--- src/rtl/dma_int_pkg.sv ---
// Shared definitions for the DMA interrupt status queue: register indices,
// status-entry field positions and the per-channel presentation FSM states.
package dma_int_pkg;

  localparam int ENT_W        = 44;
  localparam int ENT_BITS_LSB = 0;
  localparam int ENT_NUM_LSB  = 4;
  localparam int ENT_ADDR_LSB = 10;

  localparam logic [2:0] REG_STATUS = 3'd0;
  localparam logic [2:0] REG_MASK   = 3'd1;
  localparam logic [2:0] REG_CLEAR  = 3'd2;
  localparam logic [2:0] REG_ADDR   = 3'd3;
  localparam logic [2:0] REG_ACC    = 3'd4;
  localparam logic [2:0] REG_DROP   = 3'd5;

  typedef enum logic [1:0] {
    ST_IDLE  = 2'd0,
    ST_FETCH = 2'd1,
    ST_HOLD  = 2'd2
  } ch_state_t;

endpackage

--- src/rtl/dma_int_fifo.sv ---
// Single-clock FIFO with registered read data (valid the cycle after pop) and
// an occupancy count; a push into a full FIFO is taken only alongside a pop.
module dma_int_fifo #(
  parameter int W     = 44,
  parameter int DEPTH = 4
) (
  input  logic                     clock,
  input  logic                     reset,
  input  logic                     push,
  input  logic [W-1:0]             wdata,
  input  logic                     pop,
  output logic [W-1:0]             rdata,
  output logic [$clog2(DEPTH):0]   count,
  output logic                     empty,
  output logic                     full
);

  localparam int AW = $clog2(DEPTH);

  logic [W-1:0]  mem [DEPTH];
  logic [AW-1:0] wp, rp;
  logic          do_push, do_pop;

  assign empty   = (count == '0);
  assign full    = (count == (AW+1)'(DEPTH));
  assign do_pop  = pop & ~empty;
  assign do_push = push & (~full | do_pop);

  always_ff @(posedge clock) begin
    if (do_push) mem[wp] <= wdata;
  end

  always_ff @(posedge clock) begin
    if (reset) begin
      wp    <= '0;
      rp    <= '0;
      count <= '0;
      rdata <= '0;
    end else begin
      if (do_push) wp <= wp + 1'b1;
      if (do_pop) begin
        rdata <= mem[rp];
        rp    <= rp + 1'b1;
      end
      case ({do_push, do_pop})
        2'b10:   count <= count + 1'b1;
        2'b01:   count <= count - 1'b1;
        default: ;
      endcase
    end
  end

endmodule

--- src/rtl/dma_int_queue_ctrl.sv ---
// Multi-channel DMA interrupt status queue: per-channel FIFO, head entry shown in a status register.
// Event counters per channel are built only when INT_QUEUE_STATS_EN is defined.
module dma_int_queue_ctrl
  import dma_int_pkg::*;
#(
  parameter int NUM_CH      = 4,
  parameter int QUEUE_DEPTH = 4,
  parameter int WMARK       = 3,
  parameter int CH_W        = 3
) (
  input  logic              clock,
  input  logic              reset,
  input  logic              ctrlSel,
  input  logic              ctrlWr,
  input  logic [CH_W+2:0]   ctrlAddr,
  input  logic [31:0]       ctrlWrData,
  input  logic              ctrlWrStrbs,
  output logic [31:0]       ctrlRdData,
  input  logic              valid,
  input  logic [CH_W-1:0]   chNum,
  input  logic              opDone,
  input  logic              wrError,
  input  logic              rdError,
  input  logic              inValidDscrptr,
  input  logic [5:0]        dscrptrNum,
  input  logic [31:0]       dscrptrAddr,
  output logic [NUM_CH-1:0] fifoFullQueue,
  output logic [NUM_CH-1:0] intX,
  output logic              intAny
);

  localparam int CNT_W = $clog2(QUEUE_DEPTH) + 1;

  logic              wr_en;
  logic [CH_W-1:0]   addr_ch;
  logic [2:0]        addr_reg;
  logic [ENT_W-1:0]  ev_ent;
  logic [31:0]       ch_rd [NUM_CH];
  logic [NUM_CH-1:0] int_nxt;
  logic [26:0]       unused_wdata;

  assign wr_en               = ctrlSel & ctrlWr & ctrlWrStrbs;
  assign {addr_ch, addr_reg} = ctrlAddr;
  assign ev_ent              = {dscrptrAddr, dscrptrNum, inValidDscrptr, rdError, wrError, opDone};
  assign unused_wdata        = ctrlWrData[31:5];

  for (genvar g = 0; g < NUM_CH; g++) begin : g_ch
    logic             ch_sel, hit, pop, accept, drop, mask_we;
    logic             empty, full;
    logic [ENT_W-1:0] rd_ent;
    logic [CNT_W-1:0] cnt;
    logic [5:0]       cnt6;
    logic [4:0]       occ, clr, mask;
    ch_state_t        state;
    logic [3:0]       bits;
    logic [5:0]       num;
    logic [31:0]      addr;
    logic             ovf, int_r, ffq_r;
    logic [31:0]      rd_val;

    assign ch_sel  = (addr_ch == CH_W'(g));
    assign clr     = (wr_en && ch_sel && addr_reg == REG_CLEAR) ? ctrlWrData[4:0] : 5'd0;
    assign mask_we = wr_en && ch_sel && addr_reg == REG_MASK;
    assign hit     = valid && (chNum == CH_W'(g));
    assign pop     = (state == ST_IDLE) && !empty;
    assign accept  = hit && (!full || pop);
    assign drop    = hit && full && !pop;

    dma_int_fifo #(.W(ENT_W), .DEPTH(QUEUE_DEPTH)) u_fifo (
      .clock (clock),
      .reset (reset),
      .push  (accept),
      .wdata (ev_ent),
      .pop   (pop),
      .rdata (rd_ent),
      .count (cnt),
      .empty (empty),
      .full  (full)
    );

    assign int_nxt[g] = (|(bits & mask[3:0])) | (ovf & mask[4]);

    // A clear arriving during FETCH is dropped so the freshly loaded entry survives.
    always_ff @(posedge clock) begin
      if (reset) begin
        state <= ST_IDLE;
        bits  <= '0;
        num   <= '0;
        addr  <= '0;
        ovf   <= 1'b0;
        mask  <= '0;
        int_r <= 1'b0;
        ffq_r <= 1'b0;
      end else begin
        ovf   <= drop | (ovf & ~clr[4]);
        int_r <= int_nxt[g];
        ffq_r <= (cnt >= CNT_W'(WMARK));
        if (mask_we) mask <= ctrlWrData[4:0];
        case (state)
          ST_IDLE: begin
            if (!empty) state <= ST_FETCH;
          end
          ST_FETCH: begin
            bits  <= rd_ent[ENT_BITS_LSB +: 4];
            num   <= rd_ent[ENT_NUM_LSB +: 6];
            addr  <= rd_ent[ENT_ADDR_LSB +: 32];
            state <= ST_HOLD;
          end
          ST_HOLD: begin
            bits <= bits & ~clr[3:0];
            if ((bits & ~clr[3:0]) == 4'd0) state <= ST_IDLE;
          end
          default: state <= ST_IDLE;
        endcase
      end
    end

    assign intX[g]          = int_r;
    assign fifoFullQueue[g] = ffq_r;

    // The status occupancy field is 5 bits wide; a full 32-deep queue reads as 31.
    assign cnt6 = 6'(cnt);
    assign occ  = cnt6[5] ? 5'h1F : cnt6[4:0];

`ifdef INT_QUEUE_STATS_EN
    logic [15:0] acc_cnt, drp_cnt;
    logic        st_clr;

    assign st_clr = wr_en && ch_sel && (addr_reg == REG_ACC || addr_reg == REG_DROP) && ctrlWrData[0];

    always_ff @(posedge clock) begin
      if (reset || st_clr) begin
        acc_cnt <= '0;
        drp_cnt <= '0;
      end else begin
        if (accept && acc_cnt != 16'hFFFF) acc_cnt <= acc_cnt + 1'b1;
        if (drop && drp_cnt != 16'hFFFF) drp_cnt <= drp_cnt + 1'b1;
      end
    end
`endif

    always_comb begin
      rd_val = '0;
      case (addr_reg)
        REG_STATUS: rd_val = {16'd0, occ, ovf, num, bits};
        REG_MASK:   rd_val = {27'd0, mask};
        REG_ADDR:   rd_val = addr;
`ifdef INT_QUEUE_STATS_EN
        REG_ACC:    rd_val = {16'd0, acc_cnt};
        REG_DROP:   rd_val = {16'd0, drp_cnt};
`endif
        default:    rd_val = '0;
      endcase
    end

    assign ch_rd[g] = rd_val;
  end

  always_comb begin
    ctrlRdData = '0;
    if (ctrlSel) begin
      for (int i = 0; i < NUM_CH; i++) begin
        if (addr_ch == CH_W'(i)) ctrlRdData = ch_rd[i];
      end
    end
  end

  always_ff @(posedge clock) begin
    if (reset) intAny <= 1'b0;
    else       intAny <= |int_nxt;
  end

endmodule

--- config.mk ---
export PLATFORM = ihp-sg13g2
export DESIGN_NAME = dma_int_queue_ctrl
export DESIGN_NICKNAME = d
export VERILOG_FILES = /design/src/rtl/dma_int_pkg.sv /design/src/rtl/dma_int_fifo.sv /design/src/rtl/dma_int_queue_ctrl.sv
export SDC_FILE = /design/constraint.sdc
export NUM_CORES = 1
export LEC_CHECK = 0
export ABC_AREA = 0
export BUFFER_PORTS_ARGS = -buffer_cell sg13g2_buf_4
export CAP_MARGIN = 20
export CORE_MARGIN = 25
export CORE_UTILIZATION = 32
export DETAILED_ROUTE_END_ITERATION = 6
export PLACE_DENSITY = 0.52
export REMOVE_ABC_BUFFERS = 1
export SKIP_LAST_GASP = 1
export SLEW_MARGIN = 15
export SYNTH_ARGS = -nofsm -noshare
export SYNTH_HDL_FRONTEND = slang
export SYNTH_HIERARCHICAL = 1
export SYNTH_SLANG_ARGS = --single-unit
--- constraint.sdc ---
create_clock -name clock -period 3.2 [get_ports clock]
set_clock_uncertainty 0.1 [all_clocks]
set_input_delay 0.16 -clock clock [delete_from_list [all_inputs] [get_ports clock]]
set_output_delay 0.16 -clock clock [all_outputs]
set_load 0.01 [all_outputs]
--- ihp-sg13g2_excerpts/config.mk ---
# From ihp-sg13g2/config.mk (excerpt)
# The design's config.mk overrides what is set with ?=.
export DONT_USE_CELLS += \
sg13g2_lgcp_1 \
sg13g2_sighold \
sg13g2_slgcp_1 \
sg13g2_dfrbp_2
export IO_PLACER_V ?= Metal2
export IO_PLACER_H ?= Metal3
export CORE_MARGIN ?= 17.5
export PLACE_DENSITY ?= 0.65
export MIN_ROUTING_LAYER    ?= Metal2
export MAX_ROUTING_LAYER    ?= Metal5
--- ihp-sg13g2_excerpts/tech.lef ---
# From ihp-sg13g2/lef/sg13g2_tech.lef (excerpt)
LAYER Metal2
  TYPE ROUTING ;
  DIRECTION VERTICAL ;
  PITCH 0.48 ;
  WIDTH 0.20 ;
END Metal2
LAYER Metal3
  TYPE ROUTING ;
  DIRECTION HORIZONTAL ;
  PITCH 0.42 ;
  WIDTH 0.20 ;
END Metal3
LAYER Metal4
  TYPE ROUTING ;
  DIRECTION VERTICAL ;
  PITCH 0.48 ;
  WIDTH 0.20 ;
END Metal4
LAYER Metal5
  TYPE ROUTING ;
  DIRECTION HORIZONTAL ;
  PITCH 0.42 ;
  WIDTH 0.20 ;
END Metal5
# From ihp-sg13g2/lef/sg13g2_stdcell.lef (excerpt)
SITE CoreSite
  CLASS CORE ;
  SIZE 0.48 BY 3.78 ;
END CoreSite
--- ihp-sg13g2_excerpts/setRC.tcl ---
# From ihp-sg13g2/setRC.tcl (excerpt)
# kohm/um and pF/um, for estimates until the routed wires are extracted.
set_layer_rc -layer Metal2 -resistance 2.53519E-03 -capacitance 1.69121E-04
set_layer_rc -layer Metal3 -resistance 1.54329E-03 -capacitance 1.82832E-04
set_layer_rc -layer Metal4 -resistance 6.31424E-04 -capacitance 1.66454E-04
set_layer_rc -layer Metal5 -resistance 6.84051E-04 -capacitance 8.57431E-05
set_wire_rc -signal -resistance 2.07259E-03 -capacitance 1.73072E-04
set_wire_rc -clock -resistance 2.48603E-03 -capacitance 1.44812E-04
--- ihp-sg13g2_excerpts/cells.lib ---
/* An excerpt, not the whole library; the values are those that the flow read. It holds, for a
   selection of cell families, the type with the most total area after synthesis of run 1. It also
   covers part of the worst setup path after synthesis of run 1. Some of that path's arcs have their
   delay table, with only the index points near the path's slews and loads. Where several tables fit
   an arc's edges, the slowest sets its delay; tables that set no delay on this path are left out.
   Everything else is left out. */
/* ihp-sg13g2/lib/sg13g2_stdcell_typ_1p20V_25C.lib */
library (sg13g2_stdcell_typ_1p20V_25C) {
  delay_model : table_lookup;
  capacitive_load_unit (1,pf);
  leakage_power_unit : "1pW";
  time_unit : "1ns";
  voltage_unit : "1V";
  nom_temperature : 25;
  nom_voltage : 1.2;
  operating_conditions (sg13g2_stdcell_typ_1p20V_25C) {
    process : 1;
    temperature : 25;
    voltage : 1.2;
  }
  lu_table_template (TIMING_DELAY_7x7ds1) {
    variable_1 : input_net_transition;
    variable_2 : total_output_net_capacitance;
  }
  cell (sg13g2_a21oi_1) {
    area : 9.072;
    cell_leakage_power : 114.477;
    pin (Y) {
      direction : "output";
      function : "!((A1*A2)+B1)";
      max_capacitance : 0.3;
    }
    pin (A1) {
      direction : "input";
      capacitance : 0.00301392;
      rise_capacitance : 0.00298592;
      fall_capacitance : 0.00304192;
    }
    pin (A2) {
      direction : "input";
      capacitance : 0.00304949;
      rise_capacitance : 0.00309582;
      fall_capacitance : 0.00300316;
    }
    pin (B1) {
      direction : "input";
      capacitance : 0.00287829;
      rise_capacitance : 0.0029488;
      fall_capacitance : 0.00280779;
    }
  }
  cell (sg13g2_and2_1) {
    area : 9.072;
    cell_leakage_power : 137.61;
    pin (X) {
      direction : "output";
      function : "(A*B)";
      max_capacitance : 0.3;
    }
    pin (A) {
      direction : "input";
      capacitance : 0.00254256;
      rise_capacitance : 0.00254437;
      fall_capacitance : 0.00254074;
    }
    pin (B) {
      direction : "input";
      capacitance : 0.00253612;
      rise_capacitance : 0.0025895;
      fall_capacitance : 0.00248274;
    }
  }
  cell (sg13g2_buf_2) {
    area : 9.072;
    pin (X) {
      direction : "output";
      function : "A";
      max_capacitance : 0.6;
      timing () {
        related_pin : "A";
        timing_sense : positive_unate;
        timing_type : combinational;
        cell_rise (TIMING_DELAY_7x7ds1) {
          index_1 ("0.0186, 0.0966");
          index_2 ("0.001, 0.0468");
          values ( \
            "0.0560683, 0.126202", \
            "0.0935084, 0.164723" \
          );
        }
      }
    }
    pin (A) {
      direction : "input";
      capacitance : 0.00261926;
      rise_capacitance : 0.002663;
      fall_capacitance : 0.00257552;
    }
  }
  cell (sg13g2_dfrbpq_1) {
    area : 48.9888;
    cell_leakage_power : 510.516;
    pin (Q) {
      direction : "output";
      function : "IQ";
      max_capacitance : 0.3;
    }
    pin (CLK) {
      direction : "input";
      capacitance : 0.00276968;
      rise_capacitance : 0.00296935;
      fall_capacitance : 0.00253673;
    }
    pin (D) {
      direction : "input";
      capacitance : 0.00141962;
      rise_capacitance : 0.00140953;
      fall_capacitance : 0.00142972;
    }
    pin (RESET_B) {
      direction : "input";
      capacitance : 0.00508666;
      rise_capacitance : 0.00509659;
      fall_capacitance : 0.00507838;
    }
    ff (IQ,IQN) {
      clear : "RESET_B'";
      clocked_on : "CLK";
      next_state : "D";
    }
  }
  cell (sg13g2_mux2_1) {
    area : 18.144;
    cell_leakage_power : 246.339;
    pin (X) {
      direction : "output";
      function : "(!S*A0)+(S*A1)";
      max_capacitance : 0.3;
      timing () {
        related_pin : "S";
        timing_sense : negative_unate;
        timing_type : combinational;
        when : "(A0 * !A1)";
        cell_fall (TIMING_DELAY_7x7ds1) {
          index_1 ("0.0186, 0.0966, 0.174");
          index_2 ("0.001, 0.0234");
          values ( \
            "0.138607, 0.204684", \
            "0.171992, 0.237997", \
            "0.193266, 0.259153" \
          );
        }
      }
    }
    pin (A0) {
      direction : "input";
      capacitance : 0.00278055;
      rise_capacitance : 0.00282301;
      fall_capacitance : 0.00273808;
    }
    pin (A1) {
      direction : "input";
      capacitance : 0.00288461;
      rise_capacitance : 0.0029269;
      fall_capacitance : 0.00284232;
    }
    pin (S) {
      direction : "input";
      capacitance : 0.00505031;
      rise_capacitance : 0.00509659;
      fall_capacitance : 0.00500403;
    }
  }
  cell (sg13g2_nand2_1) {
    area : 7.2576;
    cell_leakage_power : 81.2456;
    pin (Y) {
      direction : "output";
      function : "!(A*B)";
      max_capacitance : 0.3;
      timing () {
        related_pin : "B";
        timing_sense : negative_unate;
        timing_type : combinational;
        cell_fall (TIMING_DELAY_7x7ds1) {
          index_1 ("0.0186, 0.0966");
          index_2 ("0.001, 0.0234");
          values ( \
            "0.0350609, 0.128175", \
            "0.0596944, 0.16506" \
          );
        }
      }
    }
    pin (A) {
      direction : "input";
      capacitance : 0.00288593;
      rise_capacitance : 0.00292764;
      fall_capacitance : 0.00284422;
    }
    pin (B) {
      direction : "input";
      capacitance : 0.00297812;
      rise_capacitance : 0.00309603;
      fall_capacitance : 0.0028602;
    }
  }
  cell (sg13g2_nor2b_1) {
    area : 9.072;
    pin (Y) {
      direction : "output";
      function : "!(A+!B_N)";
      max_capacitance : 0.3;
      timing () {
        related_pin : "A";
        timing_sense : negative_unate;
        timing_type : combinational;
        cell_fall (TIMING_DELAY_7x7ds1) {
          index_1 ("0.174, 0.3294");
          index_2 ("0.001, 0.0234");
          values ( \
            "0.0544813, 0.15415", \
            "0.0687593, 0.205549" \
          );
        }
      }
    }
    pin (A) {
      direction : "input";
      capacitance : 0.00292348;
      rise_capacitance : 0.00299738;
      fall_capacitance : 0.00284958;
    }
    pin (B_N) {
      direction : "input";
      capacitance : 0.00226593;
      rise_capacitance : 0.00229613;
      fall_capacitance : 0.00223574;
    }
  }
  cell (sg13g2_or3_2) {
    area : 14.5152;
    pin (X) {
      direction : "output";
      function : "(A+B+C)";
      max_capacitance : 0.6;
      timing () {
        related_pin : "A";
        timing_sense : positive_unate;
        timing_type : combinational;
        cell_rise (TIMING_DELAY_7x7ds1) {
          index_1 ("0.0186, 0.0966");
          index_2 ("0.001, 0.0468");
          values ( \
            "0.0744687, 0.148126", \
            "0.118245, 0.192609" \
          );
        }
      }
    }
    pin (A) {
      direction : "input";
      capacitance : 0.00258569;
      rise_capacitance : 0.00259398;
      fall_capacitance : 0.00257739;
    }
    pin (B) {
      direction : "input";
      capacitance : 0.00252154;
      rise_capacitance : 0.00255633;
      fall_capacitance : 0.00248675;
    }
    pin (C) {
      direction : "input";
      capacitance : 0.00239671;
      rise_capacitance : 0.002495;
      fall_capacitance : 0.00229842;
    }
  }
}
; Use of the excerpt's cells after synthesis of run 1
[synth_cells_by_type]
columns = lib_cell, n, area_um2
row1 = dfrbpq_1, 1117, 54720.5
row2 = mux2_1, 678, 12301.6
row3 = nand2_1, 387, 2808.7
row4 = a21oi_1, 256, 2322.4
row5 = and2_1, 200, 1814.4
row6 = buf_2, 60, 544.3
row7 = nor2b_1, 42, 381.0
row8 = or3_2, 8, 116.1
row9 = types not in the excerpt (30), 1062, 17924.1
row10 = all cells, 3810, 92933.2

; Slew, load and delay along the worst setup path after synthesis of run 1
; OpenSTA, ideal clock, no wires.
[synth_launch]
kind = register -> register
launch_clk_at_ns = 0.0000
[synth_arcs]
columns = lib_cell, pins, edges, input_transition_ns, fanout, load_cap_pF, cell_delay_ns, out_arrival_ns
row1 = dfrbpq_1, CLK->Q, rise->rise, 0.0000, 3, 0.0235, 0.2128, 0.2128
row2 = buf_16, A->X, rise->rise, 0.1036, 9, 0.0271, 0.1011, 0.3138
row3 = or3_2, A->X, rise->rise, 0.0247, 4, 0.0122, 0.0960, 0.4098
row4 = inv_1, A->Y, rise->fall, 0.0402, 2, 0.0058, 0.0382, 0.4480
row5 = nor3_1, C->Y, fall->rise, 0.0283, 3, 0.0140, 0.1750, 0.6230
row6 = nor2b_1, A->Y, rise->fall, 0.2126, 2, 0.0060, 0.0822, 0.7052
row7 = nor2b_1, A->Y, fall->rise, 0.0596, 1, 0.0039, 0.0652, 0.7703
row8 = buf_4, A->X, rise->rise, 0.0584, 7, 0.0223, 0.1096, 0.8800
row9 = nand2_1, B->Y, rise->fall, 0.0408, 3, 0.0083, 0.0735, 0.9534
row10 = nor3_1, C->Y, fall->rise, 0.0719, 1, 0.0027, 0.0872, 1.0406
row11 = buf_2, A->X, rise->rise, 0.0813, 8, 0.0358, 0.1402, 1.1808
row12 = buf_4, A->X, rise->rise, 0.0837, 10, 0.0510, 0.1470, 1.3278
row13 = mux2_1, S->X, rise->fall, 0.0681, 1, 0.0014, 0.1611, 1.4888
[synth_path_end]
arrival_time_ns = 1.4888
required_ns = 2.9784
path_slack_ns = 1.4895

==> flow_summary.toml, run 1 <==
[outcome]
status = "finished with violations"
violations = "max-fanout violations"

[global_routing]
grt_max_degree = 17
grt_remaining_overflow = 0
grt.total_usage_pct = 7.298
antenna_found_initial = 2
grt_pass1_vias = 33710
grt_pass1_wl_um = 278200

[route]
drtPass1Iterations = 5
ant_nets = 0
wl_metal3_um = 92620
num_vias = 31060
wl_per_cell_um = 36.05
vias_per_cell = 5.833
drt_iter0_markers = 1164
metal2Wirelength_um = 96780
metal4WireLength_um = 2552
drc = 0
routed_wl_um = 192000

[clock_tree]
htreeDepth = 5
clk_latency_ns = 0.42
cts.sink_count = 1077
clkTransAtPathRegs_ns = 0.02
cts_buffer_depth = 4
root_buffer = "buf_16"
cts_tree = "built"
cts_resized = 0
cts_buffers = 184

[floorplanning]
taps = 0
dieHeight_um = 580.0
die_x_um = 580.0
rows = 139
initial_utilization_pct = 32.32
coreArea_mm2 = 0.2782
pin_count = 130
dieArea_mm2 = 0.3364

[placement]
dp_hpwl_um = 146900
place_area_mm2 = 0.09848
port-buffer-count = 102
gp_congestion = 0.4806

[setup_path]
crit_fanout = 8
r2r-start = "g_ch[2].u_fifo/count[1]$_SDFFE_PP0P_"
endpoint_kind = "flop"
crit_required_ns = 3.39
crit_top_cell = "dlygate4sd3_1"
timing.rr.end = "g_ch[2].u_fifo/mem[1][27]$_DFFE_PP_"
rrSetupSlack_ns = 0.68
crit_chain = "dlygate4sd3_1, buf_4, nand3b_1, dlygate4sd3_1, nor2_1, nor2b_1, o21ai_1, nor3_2, buf_2, buf_1, mux2_1"
reg2regPathDepth = 10
cp-start-kind = "primary input"
max_stage_delay_ns = 0.40
crit_arrival_ns = 2.97
crit_type = "primary input to flop"
cp_slowest_cell = "dlygate4sd3_1"

[job]
drv_cap = 0

[timing]
rsz0062_at_grt = "false"
fin_crit_sh_pct = 86.92
finalSetupViolCount = 0
fmax_ghz = 0.3595
drv_fanout = 2
setup_tns_ns = 0
hold_ws_ns = 0.1609
fin_crit_ns = 2.781
drv_slew = 0
hold_viol_final = 0
slew-limit-headroom_pct = 57.79
worst_pin_slew_ns = 1.058

[synthesis]
yosysWarnings = 7
synth_area_mm2 = 0.08990
syn_inst = 3713
synth.avg_cell_area_um2 = 24.21

[layout]
drive_gt1_share_pct = 8.178
fillers = 16600
final_area_mm2 = 0.1081
largest_reg_flops = 672
nNetsFinal = 5402
areaGrowthSynthToFinish_pct = 20.30
multiInputGateArea_mm2 = 0.03228
seq_area_mm2 = 0.05276

[hold_path]
hold-path-cell-count = 6
hold_path.startpoint = "ctrlWr"
min_to = "g_ch[2].bits[1]$_SDFFE_PP0P_"
hold_class = "primary input to flop"

[power_and_ir_drop]
combPwrFrac_pct = 4.3
p_clk_share_pct = 38.5
p_switching_mw = 5.180
power_density_mw_per_mm2 = 312.9
irDropWorstVdd_v = 0.01434
p_leak_nw = 11310
sw_frac_of_total_pct = 15.31
seqPwrFrac_pct = 57.2
internal_power_mw = 28.64
[placed cells by master, fill, tap and decap left out, drive strengths merged]
cell type    instances
xor2                16
a21o               168
or2                  5
mux2               682
nor2b               42
o21ai               37
antennanp            6
buf                782
dfrbpq            1077
and4                 6
mux4               168
a22oi              106
nand2b              31
nand2              387
inv                 48
or3                 13
nor2                55
nand3               40
nor4                 9
nor3                20
tiehi             1077
a221oi              28
and2               192
dlygate4sd3         58
a21oi              256
nand4                6
nand3b              10
[routing by layer]
| metal | GRT usage, % | share of wire, % | up-vias |
|---|---|---|---|
| Metal1 | - | - | 16420 |
| Metal2 | 16.48 | 50 | 14290 |
| Metal3 | 12.95 | 48 | 342 |
| Metal4 | 0.04510 | 1.3 | 6 |
| Metal5 | 0 | 0.013 | - |
[metrics by stage]
stage                     instances  util, %  setup WS [ns]  total power, mW
after CTS                      5319    38.86         0.5058            33.96
after global placement         5069    35.40         0.6296            20.88
after floorplan                4479        -        -0.5509            20.36
final                          5325    38.88         0.4187            33.83
after detailed placement       5069    35.40         0.5780            20.90
after global routing           5325    38.88         0.2867            34.66
[power by group through the flow]
| stage | sequential [mW] | combinational, mW | clock, mW |
|---|---|---|---|
| 6_report | 19.3 | 1.46 | 13.0 |
| 5_1_grt | 19.4 | 1.61 | 13.7 |
| 4_1_cts | 19.3 | 1.47 | 13.2 |
| 3_5_place_dp | 19.5 | 1.41 | 0 |
| 3_3_place_gp | 19.5 | 1.40 | 0 |
| 2_1_floorplan | 19.4 | 0.966 | 0 |
[worst max path at each step]
stage                     slack, ns  depth (start not counted)                             endpoint                                 start
final                          0.42                         11   g_ch[3].u_fifo/mem[2][9]$_DFFE_PP_                              chNum[2]
after global routing           0.29                         11   g_ch[3].u_fifo/mem[2][9]$_DFFE_PP_                              chNum[2]
after CTS                      0.51                         11   g_ch[3].u_fifo/mem[2][9]$_DFFE_PP_                              chNum[2]
after detailed placement       0.58                         10  g_ch[0].u_fifo/mem[2][36]$_DFFE_PP_  g_ch[0].u_fifo/count[0]$_SDFFE_PP0P_
after global placement         0.63                         10  g_ch[0].u_fifo/mem[2][30]$_DFFE_PP_  g_ch[0].u_fifo/count[0]$_SDFFE_PP0P_
after floorplan               -0.55                          8   g_ch[3].u_fifo/mem[1][0]$_DFFE_PP_  g_ch[3].u_fifo/count[0]$_SDFFE_PP0P_
[worst max-delay path: cells and delay by family]
kind	cells	cell delay, ns
buf+inv	5	1.37
simple gates	4	0.95
mux	1	0.22
compound gates	1	0.26
[timing repair]
| action | CTS | global route |
|---|---|---|
| hold endpoints to repair | 404 | 0 |
| setup buffers | 0 | 0 |
| hold buffers | 58 | 0 |
[cell type report]
class	instances	area share, %
diodes	6	0.03020
clock buffers	192	8.033
inverters	48	0.2433
multi-input cells	2277	29.85
flip-flops and latches	1077	48.79
tie cells	1077	7.228
repair buffers	648	5.827
Note: power is estimated with default switching activity, not from simulation.
==> run 2, diff against run 1 <==
GPL_TIMING_DRIVEN = 0   (was default)
==> flow_summary.toml, run 2 (synthesized netlist as in run 1, its figures left out) <==
[setup_path]
rrSetupSlack_ns = 0.18
crit_fanout = 8
cp-start-kind = "flop"
crit_required_ns = 3.39
crit_top_cell = "buf_1"
crit_chain = "buf_1, or3_2, inv_1, nor3_1, buf_1, nor2b_1, nor2b_2, nand2_1, nor3_1, buf_1, buf_1, buf_2, buf_2, mux2_1"
r2r-start = "g_ch[3].u_fifo/count[0]$_SDFFE_PP0P_"
endpoint_kind = "flop"
crit_arrival_ns = 3.22
crit_type = "flop to flop"
cp_slowest_cell = "buf_1"
max_stage_delay_ns = 0.29
reg2regPathDepth = 14
timing.rr.end = "g_ch[3].u_fifo/mem[1][14]$_DFFE_PP_"

[global_routing]
grt_pass1_vias = 34010
grt_max_degree = 17
grt_pass1_wl_um = 315300
antenna_found_initial = 5
grt.total_usage_pct = 8.665
grt_remaining_overflow = 0

[floorplanning]
coreArea_mm2 = 0.2782
initial_utilization_pct = 32.32
rows = 139
dieHeight_um = 580.0
die_x_um = 580.0
taps = 0
dieArea_mm2 = 0.3364
pin_count = 130

[hold_path]
hold_class = "primary input to flop"
hold_path.startpoint = "ctrlWrStrbs"
hold-path-cell-count = 6
min_to = "g_ch[1].mask[0]$_SDFFE_PP0P_"

[placement]
gp_congestion = 0.4745
dp_slack_ns = -0.5372
port-buffer-count = 102
dp_hpwl_um = 173900
dp.cells = 5069
place_area_mm2 = 0.09814

[power_and_ir_drop]
p_leak_nw = 11320
finalPower_mw = 33.89
irDropWorstVdd_v = 0.01299
power_density_mw_per_mm2 = 314.2

[layout]
areaGrowthSynthToFinish_pct = 20.00
final_area_mm2 = 0.1079
nNetsFinal = 5401
fillers = 16560
seq_area_mm2 = 0.05276
multiInputGateArea_mm2 = 0.03229
drive_gt1_share_pct = 7.597
finalNonFillerCells = 5320
finish.utilization_pct = 38.78
largest_reg_flops = 672
layout_common_cells = "dfrbpq_1, tiehi, mux2_1, buf_1, nand2_1"

[clock_tree]
clk_latency_ns = 0.42
cts_tree = "built"
clkTransAtPathRegs_ns = 0.02
cts_buffers = 184
root_buffer = "buf_16"
htreeDepth = 5
cts.sink_count = 1077
cts_buffer_depth = 4

[route]
num_vias = 32630
vias_per_cell = 6.134
routed_wl_um = 229800
drtPass1Iterations = 4
ant_nets = 0
wl_per_cell_um = 43.19
drc = 0
drt_iter0_markers = 1797

[job]
drv_cap = 0

[timing]
setup_ws_ns = 0.1757
fmax_ghz = 0.3307
setup_tns_ns = 0
worst_pin_slew_ns = 0.8273
drv_fanout = 1
fin_crit_sh_pct = 94.51
drv_slew = 0
hold_viol_final = 0
fin_crit_ns = 3.024
rsz0062_at_grt = "false"
hold_ws_ns = 0.1194
slew-limit-headroom_pct = 67.01
finalSetupViolCount = 0

[outcome]
status = "finished with violations"
violations = "max-fanout violations"
-- run 2: routing by layer --
layer	vias up	routed length [um]	GRT usage (%)
Metal1	16440	-	-
Metal2	15530	112100	19.41
Metal3	647	110200	15.23
Metal4	20	7032	0.3352
Metal5	-	366	0.03398
-- run 2: worst max path at each step --
stage                                          from                                  end  slack (ns)  cells after the start
2_1_floorplan  g_ch[3].u_fifo/count[0]$_SDFFE_PP0P_   g_ch[3].u_fifo/mem[1][0]$_DFFE_PP_       -0.55                      8
3_3_place_gp   g_ch[0].u_fifo/count[2]$_SDFFE_PP0P_  g_ch[0].u_fifo/mem[1][30]$_DFFE_PP_       -4.70                      8
3_5_place_dp                            ctrlAddr[0]                       ctrlRdData[15]       -0.54                     13
4_1_cts        g_ch[0].u_fifo/count[2]$_SDFFE_PP0P_  g_ch[0].u_fifo/mem[2][40]$_DFFE_PP_       0.006                     13
5_1_grt        g_ch[3].u_fifo/count[0]$_SDFFE_PP0P_  g_ch[3].u_fifo/mem[1][16]$_DFFE_PP_       0.001                     14
6_report       g_ch[3].u_fifo/count[0]$_SDFFE_PP0P_  g_ch[3].u_fifo/mem[1][14]$_DFFE_PP_        0.18                     14
-- run 2: layout make-up --
| class | count | area share [%] |
|---|---|---|
| Antenna cell | 2 | 0.01009 |
| Timing Repair Buffer | 647 | 5.601 |
| Sequential cell | 1077 | 48.91 |
| Clock buffer | 192 | 8.053 |
| Inverter | 48 | 0.2439 |
| Tie cell | 1077 | 7.246 |
| Multi-Input combinational cell | 2277 | 29.94 |
-- run 2: critical path, delay by kind of cell, from the launching register on --
family,cells,cell delay (ns)
flip-flops,1,0.21
multiplexers,1,0.21
AND/OR/NAND/NOR,6,0.84
buffers and inverters,7,1.51
-- run 2: repair_timing --
action,CTS,global route
hold endpoints to repair,562,0
gates resized for setup,18,35
cloned,0,0
pin swaps,1,1
hold buffers,55,0
endpoints found under the setup margin,120,267
setup buffers,2,0
-- run 2: power breakdown --
group	internal [mW]	switching (mW)	total, mW
combinational	0.815	0.649	1.46
clock	8.71	4.37	13.1
sequential	19.1	0.224	19.3
==> run 3, diff against run 2 <==
CTS_BUF_LIST = sg13g2_buf_8   (was default)
==> flow_summary.toml, run 3 (synthesized netlist as in run 1, its figures left out) <==
[floorplanning]
initial_utilization_pct = 32.32
rows = 139
dieHeight_um = 580.0
die_x_um = 580.0
coreArea_mm2 = 0.2782
dieArea_mm2 = 0.3364
taps = 0
pin_count = 130

[power_and_ir_drop]
p_leak_nw = 11440
power_density_mw_per_mm2 = 277.4
p_switching_mw = 4.485
internal_power_mw = 24.30
seqPwrFrac_pct = 67.0
combPwrFrac_pct = 5.1
sw_frac_of_total_pct = 15.58
p_clk_share_pct = 27.9
irDropWorstVdd_v = 0.008960

[job]
drv_cap = 0

[placement]
dp_hpwl_um = 173900
dp.cells = 5069
port-buffer-count = 102
place_area_mm2 = 0.09814
gp_congestion = 0.4745

[layout]
largest_reg_flops = 672
drive_gt1_share_pct = 7.611
layout_common_cells = "dfrbpq_1, tiehi, mux2_1, buf_1, nand2_1"
nNetsFinal = 5402
areaGrowthSynthToFinish_pct = 15.44
finalNonFillerCells = 5332
final_area_mm2 = 0.1038

[outcome]
violations = "max-fanout violations"
status = "finished with violations"

[global_routing]
top_usage_layer = "Metal2"
grt_remaining_overflow = 0
antenna_found_initial = 5
grt_pass1_vias = 33960
grt.total_usage_pct = 8.643
grt_pass1_wl_um = 314500
grt_max_degree = 17
grtUsagemetal3_pct = 15.20
use_metal2_pct = 19.34
metal4_usage_pct = 0.3803

[clock_tree]
root_buffer = "buf_8"
cts_tree = "built"
htreeDepth = 5
cts_buffers = 184
clk_latency_ns = 0.48
cts_buffer_depth = 4
clkTransAtPathRegs_ns = 0.03
cts.sink_count = 1077

[timing]
slew-limit-headroom_pct = 66.62
hold_viol_final = 0
rsz0062_at_grt = "false"
fmax_ghz = 0.3311
drv_slew = 0
worst_pin_slew_ns = 0.8369
finalSetupViolCount = 0
drv_fanout = 2
fin_crit_sh_pct = 94.38
fin_crit_ns = 3.020

[route]
num_vias = 32510
drtPass1Iterations = 5
wl_per_cell_um = 42.97
vias_per_cell = 6.096
ant_nets = 0
drt_iter0_markers = 1865
routed_wl_um = 229100
drc = 0

[setup_path]
rrSetupSlack_ns = 0.18
crit_required_ns = 3.45
endpoint_kind = "flop"
crit_type = "flop to flop"
path_buf_inv = 7
crit_fanout = 8
crit_chain = "buf_1, or3_2, inv_1, nor3_1, buf_1, nor2b_1, nor2b_2, nand2_1, nor3_1, buf_1, buf_1, buf_2, buf_2, mux2_1"
max_stage_delay_ns = 0.29
crit_top_cell = "buf_1"
cp-start-kind = "flop"
crit_arrival_ns = 3.27
cp_slowest_cell = "buf_1"
critPathTopFamily = "buffers and inverters"

[hold_path]
hold_class = "primary input to flop"
[run 3: layer usage]
metal | wire (um) | vias to the layer above
Metal1 | - | 16430
Metal2 | 111600 | 15390
Metal3 | 110000 | 661
Metal4 | 7360 | 20
Metal5 | 176 | -
[run 3: final timing paths]
| kind | depth (start not counted) | to | startpoint |
|---|---|---|---|
| setup / recovery | 14 | g_ch[3].u_fifo/mem[1][14]$_DFFE_PP_ | g_ch[3].u_fifo/count[0]$_SDFFE_PP0P_ |
| hold reg to reg | 2 | g_ch[3].addr[16]$_SDFFE_PP0P_ | g_ch[3].u_fifo/rdata[26]$_SDFFE_PP0P_ |
| setup reg to reg | 14 | g_ch[3].u_fifo/mem[1][14]$_DFFE_PP_ | g_ch[3].u_fifo/count[0]$_SDFFE_PP0P_ |
| hold / removal | 6 | g_ch[2].mask[4]$_SDFFE_PP0P_ | ctrlWrStrbs |
[run 3: tightest hold or removal path, cell delays in order]
cell	delay, ns
buf_4	0.06
nand3_1	0.08
nor4_2	0.06
buf_1	0.16
nand3_1	0.08
a21oi_1	0.05
[run 3: stage by stage]
stage	TNS, ns	total power, mW	setup slack, ns	utilization [%]	hold WS [ns]
after global routing	0	29.49	0.0009657	37.28	0.05709
after detailed placement	-18.83	20.87	-0.5372	35.28	0.1808
after floorplan	-82.67	20.36	-0.5509	-	0.1127
after global placement	-1642.12	20.79	-4.701	34.01	0.1791
after CTS	0	28.82	0.001430	37.26	0.04034
final	0	28.79	0.1798	37.31	0.1127
[run 3: what timing repair did]
action | CTS | global route
gates resized for setup | 21 | 34
gates cloned | 0 | 0
pin swaps | 1 | 1
setup buffers | 2 | 0
endpoints found under the hold margin | 594 | 0
endpoints found under the setup margin | 123 | 266
hold buffers | 56 | 0
[run 3: power groups by stage]
stage | Combinational (mW) | Clock, mW | Sequential (mW)
after floorplan | 0.966 | 0 | 19.4
after global placement | 1.32 | 0 | 19.5
after detailed placement | 1.39 | 0 | 19.5
after CTS | 1.45 | 8.08 | 19.3
after global routing | 1.59 | 8.58 | 19.3
final | 1.46 | 8.03 | 19.3
[run 3: layout make-up]
cell class	count	area [um2]
clock inverters	3	16.33
inverters	48	263.1
clock buffers	191	4505
flip-flops and latches	1077	52760
fillers	16920	174400
multi-input cells	2277	32290
repair buffers	648	6062
diodes	11	59.88
tie cells	1077	7816
